**config.mk**
```make
export PLATFORM = ihp-sg13g2
export DESIGN_NAME = drum_mac_acc
export DESIGN_NICKNAME = d
export VERILOG_FILES = /design/src/rtl/drum_pkg.sv /design/src/rtl/drum_sat_add.sv /design/src/rtl/drum_mac_acc.sv
export SDC_FILE = /design/constraint.sdc
export NUM_CORES = 1
export LEC_CHECK = 0
export BUFFER_PORTS_ARGS = -buffer_cell sg13g2_buf_2
export CORE_ASPECT_RATIO = 1.1
export CORE_MARGIN = 24
export CORE_UTILIZATION = 55
export DETAILED_ROUTE_END_ITERATION = 12
export HOLD_SLACK_MARGIN = 0.08
export PLACE_DENSITY = 0.78
export SLEW_MARGIN = 20
export SYNTH_ARGS = -nofsm -noshare
export SYNTH_HDL_FRONTEND = slang
export SYNTH_HIERARCHICAL = 1
export SYNTH_SLANG_ARGS = --single-unit
```
**constraint.sdc**
```tcl
create_clock -name clk -period 5 [get_ports clk]
set_input_delay 1.25 -clock clk [delete_from_list [all_inputs] [get_ports clk]]
set_output_delay 1.25 -clock clk [all_outputs]
set_load 0.01 [all_outputs]
```
**src/rtl/drum_pkg.sv**
```systemverilog
// Shared types and constants for the drum accumulator datapath.
// Holds the FSM state encoding, default widths and saturation bounds.
package drum_pkg;

   localparam int unsigned DefProdW = 16;
   localparam int unsigned DefAccW  = 24;
   localparam int unsigned DefLenW  = 6;

   typedef enum logic [1:0] {
      StIdle = 2'd0,
      StAcc  = 2'd1,
      StHold = 2'd2
   } mac_state_e;

   // Largest signed value representable in w bits, carried at 64 bits.
   function automatic logic signed [63:0] acc_max(input int unsigned w);
      return (64'sd1 <<< (w - 1)) - 64'sd1;
   endfunction

   function automatic logic signed [63:0] acc_min(input int unsigned w);
      return -(64'sd1 <<< (w - 1));
   endfunction

endpackage

```
**src/rtl/drum_sat_add.sv**
```systemverilog
// Combinational signed saturating adder: acc (ACC_W) + sign-extended product (PROD_W).
// Clamps to the ACC_W signed range and flags the clamp on ovf.
module drum_sat_add
   import drum_pkg::*;
#(
   parameter int unsigned PROD_W = DefProdW,
   parameter int unsigned ACC_W  = DefAccW
) (
   input  logic [ACC_W-1:0]  a,
   input  logic [PROD_W-1:0] b,
   output logic [ACC_W-1:0]  sum,
   output logic              ovf
);

   localparam logic [ACC_W-1:0] AccMax = ACC_W'(acc_max(ACC_W));
   localparam logic [ACC_W-1:0] AccMin = ACC_W'(acc_min(ACC_W));

   logic [ACC_W:0] a_ext;
   logic [ACC_W:0] b_ext;
   logic [ACC_W:0] wide;

   always_comb begin
      a_ext = {a[ACC_W-1], a};
      b_ext = {{(ACC_W + 1 - PROD_W){b[PROD_W-1]}}, b};
      wide  = a_ext + b_ext;
      // One guard bit suffices: the two top bits disagree only on overflow.
      ovf   = wide[ACC_W] ^ wide[ACC_W-1];
      if (!ovf) begin
         sum = wide[ACC_W-1:0];
      end else if (wide[ACC_W]) begin
         sum = AccMin;
      end else begin
         sum = AccMax;
      end
   end

endmodule

```
**src/rtl/drum_mac_acc.sv**
```systemverilog
// Accumulates a programmed number of signed drum products into a saturating
// accumulator and hands the dot-product out over a valid/ready port.
module drum_mac_acc
   import drum_pkg::*;
#(
   parameter int unsigned PROD_W = DefProdW,
   parameter int unsigned ACC_W  = DefAccW,
   parameter int unsigned LEN_W  = DefLenW
) (
   input  logic              clk,
   input  logic              rst,
   input  logic              start,
   input  logic [LEN_W-1:0]  len,
   input  logic              in_valid,
   output logic              in_ready,
   input  logic [PROD_W-1:0] in_prod,
   output logic              out_valid,
   input  logic              out_ready,
   output logic [ACC_W-1:0]  out_acc,
   output logic              out_sat,
   output logic              busy
);

   mac_state_e        state_q, state_d;
   logic [ACC_W-1:0]  acc_q, acc_d;
   logic [LEN_W-1:0]  cnt_q, cnt_d;
   logic              sat_q, sat_d;

   logic [ACC_W-1:0]  add_sum;
   logic              add_ovf;

   drum_sat_add #(
      .PROD_W (PROD_W),
      .ACC_W  (ACC_W)
   ) u_sat_add (
      .a   (acc_q),
      .b   (in_prod),
      .sum (add_sum),
      .ovf (add_ovf)
   );

   always_comb begin
      state_d = state_q;
      acc_d   = acc_q;
      cnt_d   = cnt_q;
      sat_d   = sat_q;
      unique case (state_q)
         StIdle: begin
            if (start) begin
               acc_d   = '0;
               sat_d   = 1'b0;
               cnt_d   = len;
               state_d = (len == '0) ? StHold : StAcc;
            end
         end
         StAcc: begin
            if (in_valid) begin
               acc_d = add_sum;
               sat_d = sat_q | add_ovf;
               cnt_d = cnt_q - LEN_W'(1);
               if (cnt_q == LEN_W'(1)) begin
                  state_d = StHold;
               end
            end
         end
         StHold: begin
            // start is deliberately not looked at here, even on the handoff cycle.
            if (out_ready) begin
               state_d = StIdle;
            end
         end
         default: state_d = StIdle;
      endcase
   end

   always_ff @(posedge clk or posedge rst) begin
      if (rst) begin
         state_q <= StIdle;
         acc_q   <= '0;
         cnt_q   <= '0;
         sat_q   <= 1'b0;
      end else begin
         state_q <= state_d;
         acc_q   <= acc_d;
         cnt_q   <= cnt_d;
         sat_q   <= sat_d;
      end
   end

   always_comb begin
      in_ready  = (state_q == StAcc);
      out_valid = (state_q == StHold);
      busy      = (state_q != StIdle);
      out_acc   = acc_q;
      out_sat   = sat_q;
   end

endmodule

```
==> impl_metrics.prom, run 1 <==
# TYPE chip_impl_metric gauge
chip_impl_metric{name="drv.max_cap_violation_count",unit=""} 0
chip_impl_metric{name="synth.cell_area",unit="um^2"} 5420
chip_impl_metric{name="dieArea",unit="um^2"} 21700
chip_impl_metric{name="max_stage_delay",unit="ns"} 0.30
chip_impl_info{name="crit_chain",value="buf_2 > nand3_1 > a221oi_1 > nor2_2 > or3_1 > a21o_1 > and2_1 > buf_1 > or3_1 > nand3_1 > a22oi_1 > inv_1"} 1
chip_impl_metric{name="cts.reportedPaths.clkPinSlew",unit="ns"} 0.04
chip_impl_metric{name="tritoncts_num_sinks",unit=""} 33
chip_impl_metric{name="worst-endpoint-arrival",unit="ns"} 3.00
chip_impl_metric{name="num_antenna_cells",unit=""} 0
chip_impl_metric{name="viasPerCell",unit=""} 6.44
chip_impl_metric{name="cts.hold.buffers_added",unit=""} 0
chip_impl_metric{name="avgRoutedWirePerCell",unit="um"} 23.8
chip_impl_metric{name="cts_buffers",unit=""} 9
chip_impl_metric{name="fp-row-count",unit=""} 26
chip_impl_metric{name="report.final.setup_viol",unit=""} 0
chip_impl_metric{name="ys_types",unit=""} 40
chip_impl_metric{name="critical_path.n_buffers_inverters",unit=""} 3
chip_impl_metric{name="power.sequential.fraction",unit="%"} 42.3
chip_impl_metric{name="clk_path_buf_depth",unit=""} 2
chip_impl_metric{name="synth-seq-cells",unit=""} 33
chip_impl_metric{name="dp.cells",unit=""} 461
chip_impl_metric{name="place_worst_setup_slack",unit="ns"} 1.89
chip_impl_metric{name="core-area",unit="um^2"} 9290
chip_impl_metric{name="via_count_of_the_first_global_routing_pass",unit=""} 2970
chip_impl_metric{name="detailroute.wirelength.metal3",unit="mm"} 4.83
chip_impl_info{name="synth_ff_type",value="sg13g2_dfrbpq_1"} 1
chip_impl_metric{name="vdd.ir_drop.worst",unit="mV"} 2.35
chip_impl_metric{name="n_tap_cell",unit=""} 0
chip_impl_metric{name="leakage",unit="nW"} 236
chip_impl_metric{name="pwr-share-comb",unit="%"} 48.3
chip_impl_metric{name="final_hold_viol_count",unit=""} 0
chip_impl_metric{name="design.final.nets",unit=""} 499
chip_impl_metric{name="postLayoutCellArea",unit="um^2"} 5920
chip_impl_metric{name="pins_over_their_fanout_limit",unit=""} 0
chip_impl_metric{name="gpl.final_weighted_congestion",unit=""} 0.504
chip_impl_metric{name="fin_skew",unit="ns"} 0.00607
chip_impl_metric{name="wire_length_of_the_first_global_routing_pass",unit="mm"} 18.1
chip_impl_info{name="path_delay_family",value="simple AND/OR/NAND/NOR gates"} 1
chip_impl_metric{name="grt_remaining_overflow",unit=""} 0
chip_impl_metric{name="finalWirelength",unit="mm"} 11.3
chip_impl_metric{name="place.detailed.hpwl",unit="mm"} 9.15
chip_impl_metric{name="period_share",unit="%"} 57.7
chip_impl_info{name="status",value="finished, final reports clean"} 1
chip_impl_metric{name="clock_latency",unit="ns"} 0.23
chip_impl_metric{name="boundaryPins",unit=""} 55
chip_impl_info{name="tritoncts",value="done"} 1
chip_impl_metric{name="drc",unit=""} 0
chip_impl_metric{name="grt_start_max_net_pins",unit=""} 9
chip_impl_metric{name="dieWidth",unit="um"} 143
chip_impl_metric{name="clock.fmax",unit="MHz"} 346
chip_impl_metric{name="syn-num-nets",unit=""} 423
chip_impl_metric{name="worst_max_slew_margin_expressed_relative_to_the_limit",unit="%"} 81.1
chip_impl_metric{name="post_cts.resized_instances",unit=""} 0
chip_impl_metric{name="worst_ep_required_time",unit="ns"} 5.11
chip_impl_metric{name="dpl-instance-area",unit="um^2"} 5760
chip_impl_metric{name="p_sw_share",unit="%"} 38.0
chip_impl_metric{name="metal2_length",unit="mm"} 6.06
chip_impl_metric{name="antenna_found_initial",unit=""} 0
chip_impl_info{name="worstHoldPathType",value="flop to flop"} 1
chip_impl_metric{name="cell_count_along_the_critical_path",unit=""} 12
chip_impl_metric{name="fin_hold_ws",unit="ns"} 0.299
chip_impl_metric{name="maxSlewViolCount",unit=""} 0
chip_impl_metric{name="fin_ws",unit="ns"} 2.11
chip_impl_metric{name="post-cts-setup-buffers",unit=""} 0
chip_impl_metric{name="total_via_count_in_the_routed_design",unit=""} 3073
chip_impl_metric{name="fillerInstances",unit=""} 516
chip_impl_metric{name="drt-pass1-iter-count",unit=""} 4
chip_impl_metric{name="synth_sequential_area_ratio",unit="%"} 29.8
chip_impl_metric{name="clock_power_share",unit="%"} 9.4
chip_impl_metric{name="initial_core_util",unit="%"} 58.3
chip_impl_info{name="worst-setup-path-type",value="input port to flop"} 1
chip_impl_metric{name="grt_use_total",unit="%"} 7.20
chip_impl_metric{name="timing.hold.worst_path_depth",unit=""} 2
chip_impl_metric{name="r2r.worst_path.cells",unit=""} 11
chip_impl_metric{name="power_density",unit="nW/um^2"} 246
chip_impl_metric{name="setup_total_negative_slack",unit="ns"} 0
chip_impl_info{name="worstSetupEndpointType",value="flop"} 1
chip_impl_metric{name="power.internal",unit="mW"} 0.903
chip_impl_metric{name="instances_no_fill",unit=""} 477
chip_impl_metric{name="net_switching_component_of_the_power",unit="mW"} 0.552
chip_impl_metric{name="numPortBuffers",unit=""} 54
chip_impl_metric{name="htree_num_levels",unit=""} 3
chip_impl_metric{name="synth_area_per_cell",unit="um^2"} 13.7
chip_impl_metric{name="postSynthCellCount",unit=""} 396
chip_impl_metric{name="layout-drive-gt1-share",unit="%"} 15.9
chip_impl_info{name="rsz_0062_raised_after_global_routing",value="no"} 1
chip_impl_metric{name="wl_metal4",unit="um"} 434
chip_impl_metric{name="synthToLayoutAreaGrowth",unit="%"} 9.27
chip_impl_metric{name="detailedRoute.firstIterationViolations",unit=""} 215
chip_impl_info{name="worst_setup_path_start_kind",value="input port"} 1
chip_impl_info{name="standard_cell_with_the_maximum_stage_delay_on_the_critical_path",value="sg13g2_a221oi_1"} 1
chip_impl_info{name="cts.root.buffer_cell",value="sg13g2_buf_4"} 1
chip_impl_metric{name="slew_of_the_pin_with_the_lowest_slew_margin",unit="ns"} 0.474
chip_impl_metric{name="route.antenna.remaining_nets",unit=""} 0
chip_impl_metric{name="fin_crit",unit="ns"} 2.89
chip_impl_metric{name="yosys_warnings",unit=""} 4
chip_impl_metric{name="die_height",unit="um"} 152
chip_impl_metric{name="critical_path.max_fanout",unit=""} 8
## cells in the final DEF, fill, tap and decap left out, drive strengths merged, types with 8 or more instances in the layout
cell / n
nor4: 8
and2: 9
a22oi: 31
a21o: 13
nand3: 12
buf: 92
nor3: 10
a21oi: 29
nand2: 19
xnor2: 24
dfrbpq: 33
inv: 53
nor2: 30
nand4: 8
o21ai: 45
nand2b: 12
## worst min-delay path, stage by stage, from the launching register on
cell	delay (ns)
sg13g2_dfrbpq_1	0.19
sg13g2_a21oi_1	0.05
sg13g2_a21oi_1	0.03
## synthesized netlist by cell type, types with 7 or more instances
library cell / count / area (um^2)
sg13g2_a21o_1: 13 / 165
sg13g2_a21oi_1: 27 / 245
sg13g2_a221oi_1: 7 / 102
sg13g2_a22oi_1: 31 / 336
sg13g2_and2_1: 8 / 72.6
sg13g2_buf_4: 7 / 102
sg13g2_dfrbpq_1: 33 / 1620
sg13g2_inv_1: 45 / 245
sg13g2_nand2_1: 17 / 123
sg13g2_nand2b_1: 11 / 99.8
sg13g2_nand3_1: 12 / 109
sg13g2_nand4_1: 8 / 87.1
sg13g2_nor2_1: 29 / 210
sg13g2_nor3_1: 9 / 81.6
sg13g2_o21ai_1: 45 / 408
sg13g2_xnor2_1: 24 / 348
sg13g2_xor2_1: 7 / 102
## routing by layer
layer	part of all wire (%)	GRT usage, %
Metal5	0.062	0
Metal2	53	18.6
Metal3	43	10.9
Metal4	3.8	0
## flip-flops by register name, indices dropped and copies added (netlist names)
signal / flops
state_q: 2
out_sat: 1
out_acc: 24
cnt_q: 6
## final timing paths
check | slack [ns] | from | to
worst max-delay path | 2.11 | in_prod[0] | out_acc[12]$_DFFE_PP0P_
worst min-delay path | 0.30 | out_sat$_DFFE_PP0P_ | out_sat$_DFFE_PP0P_
worst max register to register | 2.94 | out_acc[0]$_DFFE_PP0P_ | out_acc[12]$_DFFE_PP0P_
worst min register to register | 0.30 | out_sat$_DFFE_PP0P_ | out_sat$_DFFE_PP0P_
max in group asynchronous | 2.87 | rst | out_acc[14]$_DFFE_PP0P_
min in group asynchronous | 1.36 | rst | cnt_q[3]$_DFFE_PP0P_
## cells by family after synthesis
logic type,count (synthesis),share of synthesized area [%]
flops,33,29.8
simple gates,136,24.2
buf+inv,64,11.6
xor+xnor,31,8.30
compound gates,125,23.7
mux,7,2.38
## power groups by stage
stage	logic, mW	clock network [mW]	registers, mW
2_1_floorplan	0.509	0	0.620
3_3_place_gp	0.680	0	0.614
3_5_place_dp	0.701	0	0.617
4_1_cts	0.703	0.140	0.615
5_1_grt	0.776	0.154	0.633
6_report	0.703	0.137	0.615
## through the flow
step / utilization [%] / power, mW
after floorplan: - / 1.13
after global placement: 61.9 / 1.29
after detailed placement: 61.9 / 1.32
after CTS: 63.7 / 1.46
after global routing: 63.7 / 1.56
final: 63.7 / 1.46
## area by class of cell
| class | instances | area [um^2] | area share (%) |
|---|---|---|---|
| clock buffer | 9 | 131 | 2.21 |
| clock inverter | 7 | 38.1 | 0.643 |
| inverter | 46 | 263 | 4.44 |
| multi-input combinational | 299 | 3180 | 53.6 |
| sequential | 33 | 1620 | 27.3 |
| timing repair buffer | 83 | 700 | 11.8 |
Note: power is estimated with default switching activity, not from simulation.
==> run 2: changes to the inputs <==
CORE_UTILIZATION = 53   (was 55)
PLACE_DENSITY = 0.79   (was 0.78)
clock period = 2.5 ns   (was 5 ns; I/O delays follow)
==> run 2 against run 1 <==
  * Clock skew increased by 0.0024 ns
  * Cell count is 1.7% higher
  * Sequential cell count did not move
  * Critical path depth down 1
  * Largest cell class unchanged
  * Total power up 100%
  * Global-route usage fell by 0.20 points
  * Die area is 2.5% higher
  * Sequential power grew 100%
  * Via count increased by 2.0%
  * Utilization is 2.7 points lower
==> impl_metrics.prom, run 2 (synthesis results as in run 1) <==
# TYPE chip_impl_metric gauge
chip_impl_metric{name="leakage",unit="nW"} 267
chip_impl_metric{name="die_height",unit="um"} 154
chip_impl_metric{name="detailroute.wirelength.metal3",unit="mm"} 4.96
chip_impl_metric{name="power_density",unit="nW/um^2"} 488
chip_impl_metric{name="final_hold_viol_count",unit=""} 0
chip_impl_metric{name="numPortBuffers",unit=""} 54
chip_impl_metric{name="initial_core_util",unit="%"} 55.3
chip_impl_metric{name="maxSlewViolCount",unit=""} 0
chip_impl_metric{name="reg2reg_setup_slack",unit="ns"} 0.54
chip_impl_metric{name="design.final.nets",unit=""} 507
chip_impl_metric{name="antenna_found_initial",unit=""} 0
chip_impl_metric{name="n_tap_cell",unit=""} 0
chip_impl_metric{name="fin_skew",unit="ns"} 0.00849
chip_impl_metric{name="report.final.setup_viol",unit=""} 0
chip_impl_metric{name="power.sequential.fraction",unit="%"} 42.1
chip_impl_info{name="cts.root.buffer_cell",value="sg13g2_buf_4"} 1
chip_impl_info{name="status",value="finished, final reports clean"} 1
chip_impl_metric{name="layout-drive-gt1-share",unit="%"} 15.7
chip_impl_metric{name="post-cts-setup-buffers",unit=""} 0
chip_impl_metric{name="worst_max_slew_margin_expressed_relative_to_the_limit",unit="%"} 89.1
chip_impl_metric{name="clock.fmax",unit="MHz"} 463
chip_impl_metric{name="total_via_count_in_the_routed_design",unit=""} 3134
chip_impl_metric{name="metal2_length",unit="mm"} 5.74
chip_impl_info{name="highest_count_cells_in_the_layout_ignoring_fill_and_taps",value="54 x sg13g2_buf_2, 52 x sg13g2_inv_1, 45 x sg13g2_o21ai_1"} 1
chip_impl_metric{name="grt_use_total",unit="%"} 7.00
chip_impl_metric{name="fillerInstances",unit=""} 548
chip_impl_metric{name="fin_hold_ws",unit="ns"} 0.293
chip_impl_metric{name="fin_crit",unit="ns"} 2.16
chip_impl_metric{name="detailedRoute.firstIterationViolations",unit=""} 228
chip_impl_metric{name="drt-pass1-iter-count",unit=""} 4
chip_impl_metric{name="net_switching_component_of_the_power",unit="mW"} 1.10
chip_impl_metric{name="cts.reportedPaths.clkPinSlew",unit="ns"} 0.04
chip_impl_metric{name="clk_path_buf_depth",unit=""} 2
chip_impl_metric{name="setup_total_negative_slack",unit="ns"} 0
chip_impl_info{name="rsz_0062_raised_after_global_routing",value="no"} 1
chip_impl_metric{name="boundaryPins",unit=""} 55
chip_impl_metric{name="critical_path.max_fanout",unit=""} 8
chip_impl_metric{name="finalWirelength",unit="mm"} 11.4
chip_impl_info{name="worst-setup-path-type",value="input port to flop"} 1
chip_impl_metric{name="wire_length_of_the_first_global_routing_pass",unit="mm"} 18.4
chip_impl_metric{name="place.detailed.hpwl",unit="mm"} 9.05
chip_impl_metric{name="grt_start_max_net_pins",unit=""} 9
chip_impl_info{name="worstSetupEndpointType",value="flop"} 1
chip_impl_metric{name="cts.hold.buffers_added",unit=""} 0
chip_impl_metric{name="synthToLayoutAreaGrowth",unit="%"} 10.3
chip_impl_metric{name="route.antenna.remaining_nets",unit=""} 0
chip_impl_metric{name="clock_latency",unit="ns"} 0.23
chip_impl_info{name="tritoncts",value="done"} 1
chip_impl_metric{name="via_count_of_the_first_global_routing_pass",unit=""} 3012
chip_impl_metric{name="slew_of_the_pin_with_the_lowest_slew_margin",unit="ns"} 0.272
chip_impl_metric{name="htree_num_levels",unit=""} 3
chip_impl_metric{name="drv.max_cap_violation_count",unit=""} 0
chip_impl_info{name="final_common_cell",value="sg13g2_buf_2"} 1
chip_impl_metric{name="largest_register_ffs",unit=""} 24
chip_impl_metric{name="power",unit="mW"} 2.92
chip_impl_metric{name="drc",unit=""} 0
chip_impl_metric{name="p_sw_share",unit="%"} 37.8
chip_impl_metric{name="post_cts.resized_instances",unit=""} 0
chip_impl_metric{name="num_antenna_cells",unit=""} 0
chip_impl_metric{name="vdd.ir_drop.worst",unit="mV"} 6.70
chip_impl_metric{name="pwr-share-comb",unit="%"} 48.4
chip_impl_metric{name="dieArea",unit="um^2"} 22300
chip_impl_metric{name="period_share",unit="%"} 86.4
chip_impl_metric{name="worst_ep_required_time",unit="ns"} 2.61
chip_impl_metric{name="postLayoutCellArea",unit="um^2"} 5980
chip_impl_metric{name="fp-row-count",unit=""} 27
chip_impl_metric{name="worst-endpoint-arrival",unit="ns"} 2.27
chip_impl_metric{name="pins_over_their_fanout_limit",unit=""} 0
chip_impl_metric{name="tritoncts_num_sinks",unit=""} 33
chip_impl_metric{name="grt_remaining_overflow",unit=""} 0
chip_impl_metric{name="dpl-instance-area",unit="um^2"} 5810
chip_impl_metric{name="avgRoutedWirePerCell",unit="um"} 23.5
chip_impl_metric{name="clock_power_share",unit="%"} 9.5
chip_impl_metric{name="core-area",unit="um^2"} 9800
chip_impl_info{name="worst_setup_path_start_kind",value="input port"} 1
chip_impl_metric{name="power.internal",unit="mW"} 1.82
chip_impl_metric{name="layout.core_utilization",unit="%"} 61.1
chip_impl_metric{name="viasPerCell",unit=""} 6.46
chip_impl_info{name="worstHoldPathType",value="flop to flop"} 1
chip_impl_metric{name="gpl.final_weighted_congestion",unit=""} 0.499
chip_impl_metric{name="dieWidth",unit="um"} 144
chip_impl_metric{name="cts_buffers",unit=""} 9
chip_impl_metric{name="wl_metal4",unit="um"} 678
==> run 2: final timing paths <==
check,startpoint,end,depth (start not counted)
max in group asynchronous,rst,out_acc[6]$_DFFE_PP0P_,4
setup / recovery,in_prod[13],out_acc[6]$_DFFE_PP0P_,11
min in group asynchronous,rst,cnt_q[0]$_DFFE_PP0P_,2
hold / removal,out_sat$_DFFE_PP0P_,out_sat$_DFFE_PP0P_,2
setup reg to reg,out_acc[13]$_DFFE_PP0P_,out_acc[6]$_DFFE_PP0P_,10
hold reg to reg,out_sat$_DFFE_PP0P_,out_sat$_DFFE_PP0P_,2
==> run 2: per-layer routing <==
layer | vias up | track usage, % | share of wire [%]
Metal1 | 1599 | - | -
Metal2 | 1409 | 17.9 | 50
Metal3 | 126 | 10.8 | 44
Metal4 | 0 | 0.144 | 6.0
Metal5 | - | 0 | 0
==> run 2: power by group through the flow <==
stage	Clock [mW]	Sequential, mW	Combinational [mW]
final	0.276	1.23	1.41
after global routing	0.307	1.26	1.57
after CTS	0.283	1.23	1.41
after detailed placement	0	1.23	1.41
after global placement	0	1.23	1.37
after floorplan	0	1.24	1.02
==> run 2: worst max-delay path: stages <==
cell and delay, ns:
sg13g2_buf_2 0.08, sg13g2_a21o_1 0.12, sg13g2_a21oi_1 0.15, sg13g2_and2_1 0.13
sg13g2_and4_1 0.27, sg13g2_a21o_1 0.22, sg13g2_and2_1 0.21, sg13g2_buf_1 0.21
sg13g2_o21ai_1 0.11, sg13g2_a22oi_1 0.09, sg13g2_inv_1 0.04
==> run 2: area by class of cell <==
| cell class | instances | area [um^2] | share of cell area, % |
|---|---|---|---|
| Multi-Input combinational cell | 299 | 3180 | 53.1 |
| Timing Repair Buffer | 91 | 758 | 12.7 |
| Sequential cell | 33 | 1620 | 27.0 |
| Clock buffer | 9 | 131 | 2.18 |
| Clock inverter | 7 | 38.1 | 0.637 |
| Inverter | 46 | 263 | 4.40 |
==> run 2: per-stage QoR <==
stage               cells  setup slack (ns)
global route          485             0.245
floorplan             396             0.456
finish                485             0.341
detailed placement    469             0.162
global placement      469             0.229
CTS                   485             0.392
==> run 3: changes to the inputs <==
RECOVER_POWER = 50   (was unset)
==> run 3 against run 2 <==
  * Clock skew is 0.00057 ns lower
  * Critical path type unchanged
  * Critical path depth unchanged
  * Sequential power hardly changed
  * Combinational power hardly changed
  * Total power is 0.42% lower
  * Wire length increased by 0.12%
==> impl_metrics.prom, run 3 (synthesis results as in run 1) <==
# TYPE chip_impl_metric gauge
chip_impl_metric{name="fin_ws",unit="ns"} 0.339
chip_impl_metric{name="n_tap_cell",unit=""} 0
chip_impl_metric{name="detailedRoute.firstIterationViolations",unit=""} 215
chip_impl_metric{name="cts_buffers",unit=""} 9
chip_impl_metric{name="dieArea",unit="um^2"} 22300
chip_impl_metric{name="max_stage_delay",unit="ns"} 0.27
chip_impl_info{name="crit_chain",value="buf_2 > a21o_1 > a21oi_1 > and2_1 > and4_1 > a21o_1 > and2_1 > buf_1 > o21ai_1 > a22oi_1 > inv_1"} 1
chip_impl_metric{name="grt_use_total",unit="%"} 7.00
chip_impl_metric{name="setup_total_negative_slack",unit="ns"} 0
chip_impl_metric{name="drv.max_cap_violation_count",unit=""} 0
chip_impl_info{name="path_delay_family",value="compound AO/OA/AOI/OAI gates"} 1
chip_impl_metric{name="synthToLayoutAreaGrowth",unit="%"} 9.94
chip_impl_info{name="highest_count_cells_in_the_layout_ignoring_fill_and_taps",value="52 x sg13g2_inv_1, 47 x sg13g2_buf_1, 45 x sg13g2_o21ai_1"} 1
chip_impl_metric{name="dieWidth",unit="um"} 144
chip_impl_metric{name="finalWirelength",unit="mm"} 11.4
chip_impl_metric{name="drc",unit=""} 0
chip_impl_metric{name="clock.fmax",unit="MHz"} 463
chip_impl_metric{name="clock_latency",unit="ns"} 0.23
chip_impl_metric{name="worst-endpoint-arrival",unit="ns"} 2.27
chip_impl_metric{name="reg2reg_setup_slack",unit="ns"} 0.54
chip_impl_metric{name="cts.reportedPaths.clkPinSlew",unit="ns"} 0.04
chip_impl_metric{name="htree_num_levels",unit=""} 3
chip_impl_metric{name="worst_max_slew_margin_expressed_relative_to_the_limit",unit="%"} 89.1
chip_impl_metric{name="final_hold_viol_count",unit=""} 0
chip_impl_metric{name="vdd.ir_drop.worst",unit="mV"} 6.69
chip_impl_info{name="worst_setup_path_start_kind",value="input port"} 1
chip_impl_info{name="tritoncts",value="done"} 1
chip_impl_info{name="status",value="finished, final reports clean"} 1
chip_impl_metric{name="avgRoutedWirePerCell",unit="um"} 23.5
chip_impl_metric{name="worst_ep_required_time",unit="ns"} 2.61
chip_impl_metric{name="post_cts.resized_instances",unit=""} 0
chip_impl_metric{name="place_worst_setup_slack",unit="ns"} 0.162
chip_impl_metric{name="report.final.setup_viol",unit=""} 0
chip_impl_metric{name="power_density",unit="nW/um^2"} 488
chip_impl_metric{name="route.antenna.remaining_nets",unit=""} 0
chip_impl_info{name="worst-setup-path-type",value="input port to flop"} 1
chip_impl_metric{name="gpl.final_weighted_congestion",unit=""} 0.499
chip_impl_info{name="worstSetupEndpointType",value="flop"} 1
chip_impl_metric{name="drt-pass1-iter-count",unit=""} 4
chip_impl_metric{name="slew_of_the_pin_with_the_lowest_slew_margin",unit="ns"} 0.272
chip_impl_metric{name="grt_remaining_overflow",unit=""} 0
chip_impl_metric{name="leakage",unit="nW"} 267
chip_impl_metric{name="num_antenna_cells",unit=""} 0
chip_impl_metric{name="wl_metal4",unit="um"} 701
chip_impl_metric{name="postLayoutCellArea",unit="um^2"} 5960
chip_impl_metric{name="design.final.nets",unit=""} 507
chip_impl_metric{name="boundaryPins",unit=""} 55
chip_impl_metric{name="metal2_length",unit="mm"} 5.70
chip_impl_metric{name="fin_crit",unit="ns"} 2.16
chip_impl_metric{name="core-area",unit="um^2"} 9800
chip_impl_metric{name="detailroute.wirelength.metal3",unit="mm"} 5.00
chip_impl_metric{name="cts.hold.buffers_added",unit=""} 0
chip_impl_metric{name="fin_skew",unit="ns"} 0.00792
chip_impl_info{name="final_common_cell",value="sg13g2_inv_1"} 1
chip_impl_metric{name="fp-row-count",unit=""} 27
chip_impl_metric{name="viasPerCell",unit=""} 6.47
chip_impl_metric{name="place.detailed.hpwl",unit="mm"} 9.05
chip_impl_metric{name="period_share",unit="%"} 86.4
chip_impl_metric{name="via_count_of_the_first_global_routing_pass",unit=""} 3012
chip_impl_metric{name="pins_over_their_fanout_limit",unit=""} 0
chip_impl_metric{name="total_via_count_in_the_routed_design",unit=""} 3139
chip_impl_metric{name="clk_path_buf_depth",unit=""} 2
chip_impl_metric{name="tritoncts_num_sinks",unit=""} 33
chip_impl_metric{name="wire_length_of_the_first_global_routing_pass",unit="mm"} 18.4
chip_impl_metric{name="initial_core_util",unit="%"} 55.3
chip_impl_metric{name="grt_start_max_net_pins",unit=""} 9
chip_impl_info{name="worstHoldPathType",value="flop to flop"} 1
chip_impl_metric{name="largest_register_ffs",unit=""} 24
chip_impl_metric{name="antenna_found_initial",unit=""} 0
chip_impl_metric{name="maxSlewViolCount",unit=""} 0
chip_impl_metric{name="dpl-instance-area",unit="um^2"} 5810
chip_impl_metric{name="power",unit="mW"} 2.91
chip_impl_info{name="cts.root.buffer_cell",value="sg13g2_buf_4"} 1
chip_impl_metric{name="critical_path.n_buffers_inverters",unit=""} 3
chip_impl_metric{name="critical_path.max_fanout",unit=""} 8
chip_impl_metric{name="post-cts-setup-buffers",unit=""} 0
chip_impl_metric{name="numPortBuffers",unit=""} 54
chip_impl_metric{name="die_height",unit="um"} 154
chip_impl_metric{name="layout-drive-gt1-share",unit="%"} 13.4
chip_impl_info{name="rsz_0062_raised_after_global_routing",value="no"} 1
chip_impl_info{name="standard_cell_with_the_maximum_stage_delay_on_the_critical_path",value="sg13g2_and4_1"} 1
-- run 3: cell types whose count changed in the layout (fill, tap and decap cells not counted) --
cell,change
sg13g2_buf_1,+10
sg13g2_buf_2,-10
sg13g2_nand2_1,+1
sg13g2_nand2_2,-1
-- run 3: cell type report --
cell class	instances	area, um^2
clock inverter	7	38.1
multi-input combinational	299	3170
sequential	33	1620
timing repair buffer	91	740
fill	553	3840
inverter	46	263
clock buffer	9	131
-- run 3: through the flow --
stage	hold slack [ns]	util, %	instances
floorplan	0.273	-	396
global placement	0.277	59.3	469
detailed placement	0.282	59.3	469
CTS	0.294	61.1	485
global route	0.341	60.8	485
finish	0.295	60.8	485
-- run 3: per-layer routing --
| metal | share of wire [%] | track usage, % | vias to the layer above |
|---|---|---|---|
| Metal5 | 0 | 0 | - |
| Metal4 | 6.1 | 0.144 | 0 |
| Metal3 | 44 | 10.8 | 123 |
| Metal2 | 50 | 17.9 | 1418 |
| Metal1 | - | - | 1598 |
-- run 3: path summary, 6_finish.rpt --
kind,startpoint,end,depth (start not counted)
setup / recovery,in_prod[13],out_acc[6]$_DFFE_PP0P_,11
hold reg to reg,out_sat$_DFFE_PP0P_,out_sat$_DFFE_PP0P_,2
min in group asynchronous,rst,cnt_q[0]$_DFFE_PP0P_,2
hold / removal,out_sat$_DFFE_PP0P_,out_sat$_DFFE_PP0P_,2
max in group asynchronous,rst,out_acc[6]$_DFFE_PP0P_,4
setup reg to reg,out_acc[13]$_DFFE_PP0P_,out_acc[6]$_DFFE_PP0P_,10
-- run 3: worst min-delay path, delay by kind of cell (launching register included) --
| family | cells | cell delay (ns) |
|---|---|---|
| AOI/OAI and AO/OA | 2 | 0.08 |
| DFF | 1 | 0.18 |
-- run 3: power by group --
part           internal, mW  switching (mW)  total, mW
combinational         0.634           0.769       1.40
clock                 0.140           0.135      0.276
sequential             1.03           0.198       1.23
total                  1.80            1.10       2.91
